===== config.mk =====
export PLATFORM = asap7
export DESIGN_NAME = instr_loader
export DESIGN_NICKNAME = d
export VERILOG_FILES = /design/src/rtl/instr_loader_pkg.sv /design/src/rtl/instr_loader_byte_packer.sv /design/src/rtl/instr_loader.sv
export SDC_FILE = /design/constraint.sdc
export NUM_CORES = 1
export LEC_CHECK = 0
export ABC_AREA = 1
export CAP_MARGIN = 10
export CORE_MARGIN = 1
export CORE_UTILIZATION = 29
export CORNER = TC
export DETAILED_ROUTE_END_ITERATION = 8
export DONT_BUFFER_PORTS = 1
export GPL_TIMING_DRIVEN = 0
export PLACE_DENSITY = 0.52
export SLEW_MARGIN = 20
export SYNTH_ARGS = -nofsm -noshare
export SYNTH_HDL_FRONTEND = slang
export SYNTH_SLANG_ARGS = --single-unit
export TNS_END_PERCENT = 100

===== constraint.sdc =====
# times in ps, capacitances in fF
create_clock -name clk -period 470 [get_ports clk]
set_input_delay 94 -clock clk [delete_from_list [all_inputs] [get_ports clk]]
set_output_delay 94 -clock clk [all_outputs]
set_load 5 [all_outputs]

===== src/rtl/instr_loader_pkg.sv =====
// Shared types and constants for the boot-time instruction loader.
//   state_t    : loader FSM states
//   ERR_*      : err_code encodings
//   LEN_BYTES  : number of length-header bytes in a frame
//   imem_wr_t  : one instruction-memory write request (strobe, byte address, word)
package instr_loader_pkg;

  typedef enum logic [2:0] {
    IDLE, LEN0, LEN1, DATA, CHK, DONE, ERR
  } state_t;

  localparam logic [1:0] ERR_NONE = 2'b00;
  localparam logic [1:0] ERR_LEN  = 2'b01;
  localparam logic [1:0] ERR_CSUM = 2'b10;

  localparam int LEN_BYTES = 2;

  typedef struct packed {
    logic        en;
    logic [31:0] addr;
    logic [31:0] data;
  } imem_wr_t;

endpackage


===== src/rtl/instr_loader_byte_packer.sv =====
// byte_packer: 8->32 big-endian packer.
//   clk, rst_n  : clock, async active-low reset
//   clr         : restart at byte index 0
//   shift_en    : a data byte is being accepted this cycle
//   byte_in     : the byte
//   word_out    : {three held bytes, byte_in}; meaningful when word_valid
//   word_valid  : combinational strobe, high on the cycle byte index 3 is accepted
module byte_packer (
  input  logic        clk,
  input  logic        rst_n,
  input  logic        clr,
  input  logic        shift_en,
  input  logic [7:0]  byte_in,
  output logic [31:0] word_out,
  output logic        word_valid
);

  logic [23:0] hold;
  logic [1:0]  idx;

  always_ff @(posedge clk or negedge rst_n) begin
    if (!rst_n) begin
      hold <= '0;
      idx  <= '0;
    end else if (clr) begin
      hold <= '0;
      idx  <= '0;
    end else if (shift_en) begin
      hold <= {hold[15:0], byte_in};
      idx  <= idx + 2'd1;     // wraps 3 -> 0 at each word boundary
    end
  end

  // The fourth byte is not stored; it completes the word straight from the input.
  assign word_out   = {hold, byte_in};
  assign word_valid = shift_en && (idx == 2'd3);

endmodule


===== src/rtl/instr_loader.sv =====
// instr_loader: receives a framed byte stream (LEN_HI, LEN_LO, 4*N data bytes,
// XOR checksum byte), packs data into 32-bit big-endian words and writes them
// into the instruction memory at consecutive word-aligned byte addresses.
//   clk, rst_n            : clock, async active-low reset
//   start                 : begin a new load (only from IDLE/DONE/ERR)
//   byte_in/byte_valid/byte_ready : byte stream handshake
//   wr_en/wr_addr/wr_data : instruction memory write port
//   cpu_hold              : keep CPU in reset while loading or after an error
//   done/err/err_code     : load outcome levels
//   words_loaded          : words written in the current/last load
module instr_loader
  import instr_loader_pkg::*;
#(
  parameter int          DEPTH     = 128,
  parameter logic [31:0] BASE_ADDR = 32'h0000_0000,
  parameter int          CW        = $clog2(DEPTH+1)
) (
  input  logic          clk,
  input  logic          rst_n,
  input  logic          start,
  input  logic [7:0]    byte_in,
  input  logic          byte_valid,
  output logic          byte_ready,
  output logic          wr_en,
  output logic [31:0]   wr_addr,
  output logic [31:0]   wr_data,
  output logic          cpu_hold,
  output logic          done,
  output logic          err,
  output logic [1:0]    err_code,
  output logic [CW-1:0] words_loaded
);

  state_t state, nxt;

  imem_wr_t                 wr_q;
  logic [7:0]               csum;
  logic [7:0]               len_hi;
  logic [8*LEN_BYTES-1:0]   len_n;
  logic [8*LEN_BYTES-1:0]   n_q;
  logic                     done_q, err_q, hold_q;
  logic [1:0]               code_q;
  logic [CW-1:0]            wl_q;

  logic        xfer, start_ok, over, last_word, csum_ok;
  logic        pk_valid;
  logic [31:0] pk_word;

  assign byte_ready = (state == LEN0) || (state == LEN1) ||
                      (state == DATA) || (state == CHK);
  assign xfer       = byte_valid && byte_ready;
  assign start_ok   = start && ((state == IDLE) || (state == DONE) || (state == ERR));
  assign len_n      = {len_hi, byte_in};
  assign over       = 32'(len_n) > 32'(DEPTH);
  assign last_word  = (32'(wl_q) + 32'd1) == 32'(n_q);
  assign csum_ok    = (byte_in == csum);

  byte_packer u_pack (
    .clk        (clk),
    .rst_n      (rst_n),
    .clr        (start_ok),
    .shift_en   (xfer && (state == DATA)),
    .byte_in    (byte_in),
    .word_out   (pk_word),
    .word_valid (pk_valid)
  );

  always_ff @(posedge clk or negedge rst_n) begin
    if (!rst_n) state <= IDLE;
    else        state <= nxt;
  end

  always_comb begin
    nxt = state;
    case (state)
      IDLE, DONE, ERR: if (start) nxt = LEN0;
      LEN0:            if (xfer) nxt = LEN1;
      LEN1: if (xfer) begin
        if (over)               nxt = ERR;
        else if (len_n == '0)   nxt = CHK;
        else                    nxt = DATA;
      end
      DATA:            if (pk_valid && last_word) nxt = CHK;
      CHK:             if (xfer) nxt = csum_ok ? DONE : ERR;
      default:         nxt = IDLE;
    endcase
  end

  always_ff @(posedge clk or negedge rst_n) begin
    if (!rst_n) begin
      wr_q   <= '{en: 1'b0, addr: BASE_ADDR, data: 32'd0};
      csum   <= '0;
      len_hi <= '0;
      n_q    <= '0;
      done_q <= 1'b0;
      err_q  <= 1'b0;
      hold_q <= 1'b0;
      code_q <= ERR_NONE;
      wl_q   <= '0;
    end else begin
      // Write strobe lives for exactly the cycle after the word's last byte;
      // the address steps once that cycle is over.
      wr_q.en <= pk_valid;
      if (pk_valid) wr_q.data <= pk_word;
      if (wr_q.en)  wr_q.addr <= wr_q.addr + 32'd4;

      if (start_ok) begin
        done_q    <= 1'b0;
        err_q     <= 1'b0;
        code_q    <= ERR_NONE;
        wl_q      <= '0;
        csum      <= '0;
        hold_q    <= 1'b1;
        wr_q.addr <= BASE_ADDR;
      end else if (xfer) begin
        case (state)
          LEN0: begin
            csum   <= csum ^ byte_in;
            len_hi <= byte_in;
          end
          LEN1: begin
            csum <= csum ^ byte_in;
            n_q  <= len_n;
            if (over) begin
              err_q  <= 1'b1;
              code_q <= ERR_LEN;
            end
          end
          DATA: begin
            csum <= csum ^ byte_in;
            if (pk_valid) wl_q <= wl_q + CW'(1);
          end
          CHK: begin
            if (csum_ok) begin
              done_q <= 1'b1;
              hold_q <= 1'b0;
            end else begin
              err_q  <= 1'b1;   // hold stays high: a corrupt image never runs
              code_q <= ERR_CSUM;
            end
          end
          default: ;
        endcase
      end
    end
  end

  assign wr_en        = wr_q.en;
  assign wr_addr      = wr_q.addr;
  assign wr_data      = wr_q.data;
  assign cpu_hold     = hold_q;
  assign done         = done_q;
  assign err          = err_q;
  assign err_code     = code_q;
  assign words_loaded = wl_q;

endmodule


==> results of run 1 <==
==> state kept, by name (all words and copies together) (netlist names), 3 cells and up <==
name          count
wr_data          32
wr_addr          30
u_pack.hold      24
n_q              16
csum              8
len_hi            8
words_loaded      8
state             3
==> where the power goes <==
part,total (mW),internal (mW),switching [mW]
combinational,0.361,0.149,0.212
clock,0.348,0.196,0.152
sequential,0.373,0.327,0.0460
total,1.08,0.672,0.410
==> cells by family (layout without fill, tap and decap cells) <==
logic type / Yosys count / in the layout / share of synthesized area, %
compound gates: 158 / 158 / 15.68
xor+xnor: 21 / 21 / 3.308
buf+inv: 185 / 217 / 9.115
flops: 137 / 137 / 50.58
other cells: 2 / 139 / 0.08519
simple gates: 220 / 220 / 21.24
==> per-stage QoR <==
step | util (%) | instances | setup WS [ps] | power [mW] | hold WS, ps
after global routing | 33.88 | 1030 | 70.77 | 1.126 | 6.826
after detailed placement | 32.29 | 998 | 132.1 | 0.7364 | 58.31
after CTS | 33.88 | 1030 | 81.28 | 1.093 | 10.42
after global placement | 32.29 | 998 | 132.2 | 0.7344 | 57.90
after floorplan | - | 860 | 155.7 | 0.6915 | 55.17
final | 33.88 | 1030 | 87.13 | 1.082 | 14.67
==> routing by layer <==
| layer | track usage [%] | wire length (µm) | up-vias | part of all wire [%] |
|---|---|---|---|---|
| M1 | - | - | 2451 | - |
| M2 | 14.30 | 890 | 3687 | 42 |
| M3 | 11.16 | 957 | 284 | 46 |
| M4 | 2.518 | 192 | 55 | 9.2 |
| M5 | 1.753 | 55 | 0 | 2.6 |
| M6 | 0 | 0 | 0 | 0 |
| M7 | 0 | 0 | - | 0 |
==> worst max-delay path, stage by stage (launching register included) <==
cell         delay [ps]
DFFASRHQNx1          69
INVx2                25
AND3x1               37
INVx1                29
NAND2x1              42
==> layout make-up <==
type,count,area share (%)
clock inverter,10,1.011
tap,138,3.403
buffer,26,1.849
inverter,159,6.066
multi-input combinational,399,34.93
timing repair buffer,1,0.1479
tie,139,5.141
clock buffer,21,3.538
sequential,137,43.92
==> worst max path at each step <==
| stage | startpoint | endpoint | slack, ps | depth (start not counted) |
|---|---|---|---|---|
| floorplan | words_loaded[2] | state[1] | 156 | 10 |
| global placement | words_loaded[2] | state[1] | 132 | 10 |
| detailed placement | words_loaded[2] | state[1] | 132 | 10 |
| CTS | state[2] | byte_ready | 81 | 4 |
| global route | state[2] | byte_ready | 71 | 4 |
| finish | state[2] | byte_ready | 87 | 4 |
==> repair_timing <==
item,in CTS,in global routing
endpoints found under the setup margin,0,0
hold endpoints to repair,137,0
hold buffers,1,0
==> layout by cell type (no fill, tap or decap), types with 3 or more instances in the layout <==
cell / synthesis / final
INVx6: 0 / 3
BUFx3: 3 / 3
AO32x1: 31 / 31
BUFx2: 18 / 18
OA21x2: 24 / 24
NAND2x1: 52 / 52
AND4x1: 4 / 4
NOR2x2: 10 / 10
NAND3x1: 8 / 8
NOR2x1: 85 / 85
INVx2: 8 / 8
INVx3: 2 / 4
AND3x1: 27 / 27
XNOR2x2: 3 / 3
AND3x4: 3 / 3
BUFx4f: 4 / 4
AO21x1: 70 / 70
XOR2x2: 16 / 16
DFFASRHQNx1: 137 / 137
OAI21x1: 17 / 17
INVx4: 1 / 3
NOR3x1: 3 / 3
OA211x2: 3 / 3
TIEHIx1: 1 / 137
NAND2x2: 4 / 4
AND2x2: 14 / 14
BUFx10: 0 / 20
AOI21x1: 10 / 10
INVx1: 148 / 148
==> flow_summary.toml, run 1 <==
[yosys]
yosysTopAreaCell = "DFFASRHQNx1"
synthArstFlopShare_pct = 100.0
synthTopCellsByArea = "DFFASRHQNx1, NOR2x1, INVx1"
ys_top_cells_by_count = "INVx1, DFFASRHQNx1, NOR2x1, AO21x1, NAND2x1"
ys_warn_count = 1
synthCells = 723
yosysSeqAreaShare_pct = 50.58
syn_avg_cell_area_um2 = 0.1420
synth_top_area_share_pct = 50.58
synthFlopType = "DFFASRHQNx1"
ys_types = 40
synth_seq_cells = 137
yosysMostFrequentCell = "INVx1"
syn_area_um2 = 102.7

[route]
num_vias = 6477
drtIter0Drc = 100
drc = 0
postRouteAntennaNets = 0
wl_um = 2096
via_per_inst = 6.288
drt_first_pass_iters = 3
wire_per_inst_um = 2.035

[floorplan]
start_util_pct = 29.42
die_x_um = 20.82
die_height_um = 20.82
die_area_um2 = 433.3
pin_count = 91
core_area_um2 = 349.1
core.rowCount = 69

[finish]
fin_nets = 892
area_growth_pct = 15.16
postLayoutCellArea_um2 = 118.3
regArea_um2 = 51.93
antenna_cells = 0
multiInputGateArea_um2 = 41.31
drive_gt1_share_pct = 17.15
nFillCells = 1688

[clock_network]
cts_max_level = 4
cts_tree = "built"
clk_pin_slew_worst_paths_ps = 17
cts_buffers = 17
root_buffer = "BUFx4"
post-cts-setup-buffer-count = 0
cts_buffer_depth = 2
insertion_delay_ps = 86
clock-sinks = 137

[timing]
max_freq_ghz = 2.612
slew_violations = 0
maxSlewHeadroom_pct = 24.53
skew_ps = 6.491
grt_setup_unrepaired = "false"
finalSetupViolCount = 0
hold_viol_final = 0
fin_tns_setup_ps = 0
tightest_slew_ps = 241.5
post-route-min-period_ps = 382.9
fin_crit_sh_pct = 81.46

[setup_path]
rr_endpoint = "state[1]"
regToRegSetupSlack_ps = 130
end_kind = "output pin"
crit_type = "flop to output pin"
rr_startpoint = "words_loaded[2]"
worstPathArrival_ps = 289
critPathRequiredTime_ps = 376
cp-start-kind = "flop"
ff2ff_path_depth = 10
crit_path_max_fanout = 7

[pwr]
power_density_nw_per_um2 = 9148
p_leak_nw = 77.84
irDropWorstVdd_uv = 3099

[place]
routabilityCongestion = 0.5413
place_area_um2 = 112.7
hpwl_um = 1568
io_buffers = 0

[worst_hold_path]
holdCritStartpoint = "byte_in[3]"
hold_depth = 1
hp-class = "primary input to flop"
hold_end = "n_q[3]"

[global_routing]
grt_usage_pct = 6.036
grt_max_degree = 138
grt_pass1_wl_um = 3226
grt_pass1_vias = 5897
overflow = 0

[outcome]
status = "completed"

[job]
maxCapViolCount = 0
Note: power is estimated with default switching activity, not from simulation.
==> run 2: changes to the inputs <==
PLACE_DENSITY = 0.53   (was 0.52)
clock period = 350 ps   (was 470 ps; I/O delays follow)
==> flow_summary.toml, run 2 (synthesis gave the netlist of run 1 again) <==
[place]
io_buffers = 0
pre_cts_slack_ps = 8.328
routabilityCongestion = 0.5353
hpwl_um = 1579
placedCellCount = 998

[route]
wire_per_inst_um = 2.077
drc = 0
wl_um = 2164
via_per_inst = 6.366
drt_first_pass_iters = 4
postRouteAntennaNets = 0
drtIter0Drc = 147
num_vias = 6633

[floorplan]
pin_count = 91
die_area_um2 = 433.3
core.rowCount = 69
die_x_um = 20.82
die_height_um = 20.82
start_util_pct = 29.42
core_area_um2 = 349.1

[finish]
fin_nets = 904
regArea_um2 = 51.93
final_cell_mix = "INVx1, DFFASRHQNx1, TIEHIx1, NOR2x1, AO21x1"
area_growth_pct = 16.63
drive_gt1_share_pct = 18.47
multiInputGateArea_um2 = 41.36
largest_reg_flops = 32
nFillCells = 1696
final_common_cell = "INVx1"
antenna_cells = 0
fin_cells = 1042

[timing]
hold_viol_final = 0
post-route-min-period_ps = 332.4
grt_setup_unrepaired = "false"
skew_ps = 6.399
max_freq_ghz = 3.008
finalSetupViolCount = 0
maxSlewHeadroom_pct = 67.15
fin_crit_sh_pct = 94.98
tightest_slew_ps = 105.1
whs_ps = 2.253
fin_tns_setup_ps = 0
slew_violations = 0
setup_slack_ps = 17.55

[setup_path]
path_cells = "INVx2 > AND3x1 > INVx2 > NAND2x2"
crit_top_cell = "INVx2"
end_kind = "output pin"
cp-start-kind = "flop"
ff2ff_path_depth = 10
cp_top_family = "flip-flops"
crit_path_max_fanout = 6
crit_cells = 4
crit_type = "flop to output pin"
crit_buf_inv = 2
worstPathArrival_ps = 262
critical_path.slowest_cell = "DFFASRHQNx1"
crit_path_max_incr_delay_ps = 69
critPathRequiredTime_ps = 280

[global_routing]
overflow = 0
grt_pass1_wl_um = 3298
grt_max_degree = 138
use_m2_pct = 14.25
m3_usage_pct = 11.61
grt_pass1_vias = 6012
busiest_layer = "M2"
grt_usage_pct = 6.143
grtUsagem4_pct = 2.581

[clock_network]
cts_buffers = 17
clk_pin_slew_worst_paths_ps = 16
cts_buffer_depth = 2
clock-sinks = 137
cts_max_level = 4
cts_tree = "built"
root_buffer = "BUFx4"
insertion_delay_ps = 87

[job]
maxCapViolCount = 0

[pwr]
power.share.clock_pct = 30.5
p_seq_share_pct = 34.9
swShare_pct = 38.79
power.switching_mw = 0.5571
irDropWorstVdd_uv = 4400
power_density_nw_per_um2 = 11990
p_leak_nw = 79.49
p_int_mw = 0.8788
combPwrFrac_pct = 34.6

[worst_hold_path]
hp-class = "primary input to async pin"

[outcome]
status = "completed"
run 2: area by class of cell:
class	count	area share [%]
clock buffers	19	3.044
tie cells	139	5.077
inverters	159	6.002
multi-input cells	399	34.54
plain buffers	26	1.826
clock inverters	12	1.278
flip-flops and latches	137	43.37
well taps	138	3.360
repair buffers	13	1.510
run 2: power groups by stage:
stage                     logic, mW  registers, mW  clock network, mW
final                         0.497          0.501              0.438
after global routing          0.527          0.507              0.458
after CTS                     0.496          0.502              0.444
after detailed placement      0.480          0.510                  0
after global placement        0.478          0.509                  0
after floorplan               0.427          0.502                  0
run 2: final timing paths:
check                           startpoint           to  slack, ps
min in group clk                     start     state[0]          5
max                               state[2]   byte_ready         18
max in group asynchronous            rst_n  wr_addr[11]        225
min reg2reg                       cpu_hold     cpu_hold         57
min                                  rst_n  wr_data[31]          2
max reg2reg                words_loaded[4]     state[1]         19
run 2: metrics by stage:
| step | power, mW | util (%) | instance area (µm²) |
|---|---|---|---|
| 2_1_floorplan | 0.9285 | - | 108.7 |
| 3_3_place_gp | 0.9870 | 32.29 | 112.7 |
| 3_5_place_dp | 0.9894 | 32.29 | 112.7 |
| 4_1_cts | 1.442 | 34.01 | 118.7 |
| 5_1_grt | 1.492 | 34.31 | 119.8 |
| 6_report | 1.436 | 34.31 | 119.8 |
run 2: repair_timing:
item / 4_1_cts / 5_1_grt
hold endpoints to repair: 150 / 0
setup buffers: 0 / 2
hold buffers: 9 / 0
setup endpoints to repair: 1 / 3
run 2: routing by layer:
metal	wire (µm)	share of wire [%]
M6	0	0
M5	63	2.9
M3	996	46
M4	209	9.7
M2	895	41
M7	0	0
==> run 3: changes to the inputs <==
GPL_TIMING_DRIVEN = unset   (was 0)
==> flow_summary.toml, run 3 (synthesis gave the netlist of run 1 again) <==
[setup_path]
worstPathArrival_ps = 400
path_cells = "INVx2 > NAND2x1 > AND2x2 > AO21x2 > NOR2x1 > BUFx3 > NOR2x1 > BUFx4f > AO32x1 > BUFx2"
crit_path_max_fanout = 25
ff2ff_path_depth = 10
crit_path_max_incr_delay_ps = 72
crit_buf_inv = 4
cp_top_family = "buffers and inverters"
crit_type = "flop to flop"
critical_path.slowest_cell = "DFFASRHQNx1"
cp-start-kind = "flop"
crit_top_cell = "NOR2x1"
critPathRequiredTime_ps = 416
crit_cells = 10
end_kind = "flop"

[clock_network]
cts_max_level = 4
clock-sinks = 137
insertion_delay_ps = 88
cts_buffer_depth = 2
clk_pin_slew_worst_paths_ps = 18
cts_tree = "built"
cts_buffers = 17
root_buffer = "BUFx4"

[timing]
whs_ps = 6.101
hold_viol_final = 0
tightest_slew_ps = 144.8
finalSetupViolCount = 0
maxSlewHeadroom_pct = 54.74
skew_ps = 7.433
slew_violations = 0
setup_slack_ps = 15.78
post-route-min-period_ps = 334.2
max_freq_ghz = 2.992
grt_setup_unrepaired = "false"
fin_crit_sh_pct = 95.49
fin_tns_setup_ps = 0

[finish]
postLayoutCellArea_um2 = 120.0
area_growth_pct = 16.81
fin_nets = 901
final_cell_mix = "INVx1, DFFASRHQNx1, TIEHIx1, NOR2x1, AO21x1"
nFillCells = 1655
utilization_pct = 34.36
antenna_cells = 0
largest_reg_flops = 32
final_common_cell = "INVx1"
drive_gt1_share_pct = 18.31
fin_cells = 1039

[global_routing]
grt_max_degree = 138
overflow = 0
grt_usage_pct = 6.002
grt_pass1_vias = 5761
grt_pass1_wl_um = 3225

[route]
drt_first_pass_iters = 3
num_vias = 6657
via_per_inst = 6.407
postRouteAntennaNets = 0
drc = 0
wl_um = 2092
drtIter0Drc = 169
wire_per_inst_um = 2.013

[place]
routabilityCongestion = 0.5315
pre_cts_slack_ps = 20.56
place_area_um2 = 112.3
io_buffers = 0
placedCellCount = 988
hpwl_um = 1459

[pwr]
power_density_nw_per_um2 = 12130
irDropWorstVdd_uv = 4271
p_leak_nw = 79.93
power.share.clock_pct = 30.9
combPwrFrac_pct = 34.7
p_int_mw = 0.8886
total_power_mw = 1.454
power.switching_mw = 0.5657
p_seq_share_pct = 34.4
swShare_pct = 38.89

[floorplan]
die_area_um2 = 433.3
start_util_pct = 29.42
core_area_um2 = 349.1
die_x_um = 20.82
pin_count = 91
core.rowCount = 69
die_height_um = 20.82

[outcome]
status = "completed"

[worst_hold_path]
hp-class = "primary input to flop"
hold_depth = 3

[job]
maxCapViolCount = 0
-- run 3: path summary, 6_finish.rpt --
kind                       startpoint              to  slack, ps
setup / recovery             state[0]  u_pack.hold[4]         16
hold / removal             byte_valid        cpu_hold          6
setup reg to reg             state[0]  u_pack.hold[4]         16
hold reg to reg              cpu_hold        cpu_hold         56
max in group asynchronous       rst_n     wr_addr[25]        228
min in group asynchronous       rst_n     wr_data[25]          9
-- run 3: what timing repair did --
item                       CTS  global route
hold buffers                15             2
pin swaps                    0             1
cloned                       0             0
setup buffers                0             2
hold endpoints to repair   159            67
setup endpoints to repair    1             4
-- run 3: worst min-delay path, stage by stage --
cell,delay [ps]
INVx1,10
NOR2x1,16
OAI21x1,10
-- run 3: power groups by stage --
stage | Combinational (mW) | Sequential [mW] | Clock (mW)
global route | 0.534 | 0.506 | 0.474
detailed placement | 0.475 | 0.509 | 0
CTS | 0.498 | 0.501 | 0.458
global placement | 0.473 | 0.509 | 0
floorplan | 0.427 | 0.502 | 0
finish | 0.504 | 0.501 | 0.450
-- run 3: cell type report --
cell class	count	area, µm²	share of cell area [%]
Multi-Input combinational cell	399	41.38	34.50
Tap cell	138	4.024	3.355
Tie cell	139	6.080	5.069
Clock buffer	18	3.572	2.978
Sequential cell	137	51.93	43.30
Inverter	159	7.188	5.992
Clock inverter	13	1.983	1.653
Timing Repair Buffer	36	3.791	3.160
-- run 3: per-layer routing --
metal | wire length [µm] | GRT usage [%] | up-vias | share of wire, %
M7 | 0 | 0 | - | 0
M6 | 0 | 0 | 0 | 0
M5 | 62 | 1.865 | 0 | 3.0
M4 | 203 | 2.644 | 84 | 9.7
M3 | 965 | 10.96 | 321 | 46
M2 | 860 | 14.17 | 3783 | 41
M1 | - | - | 2469 | -
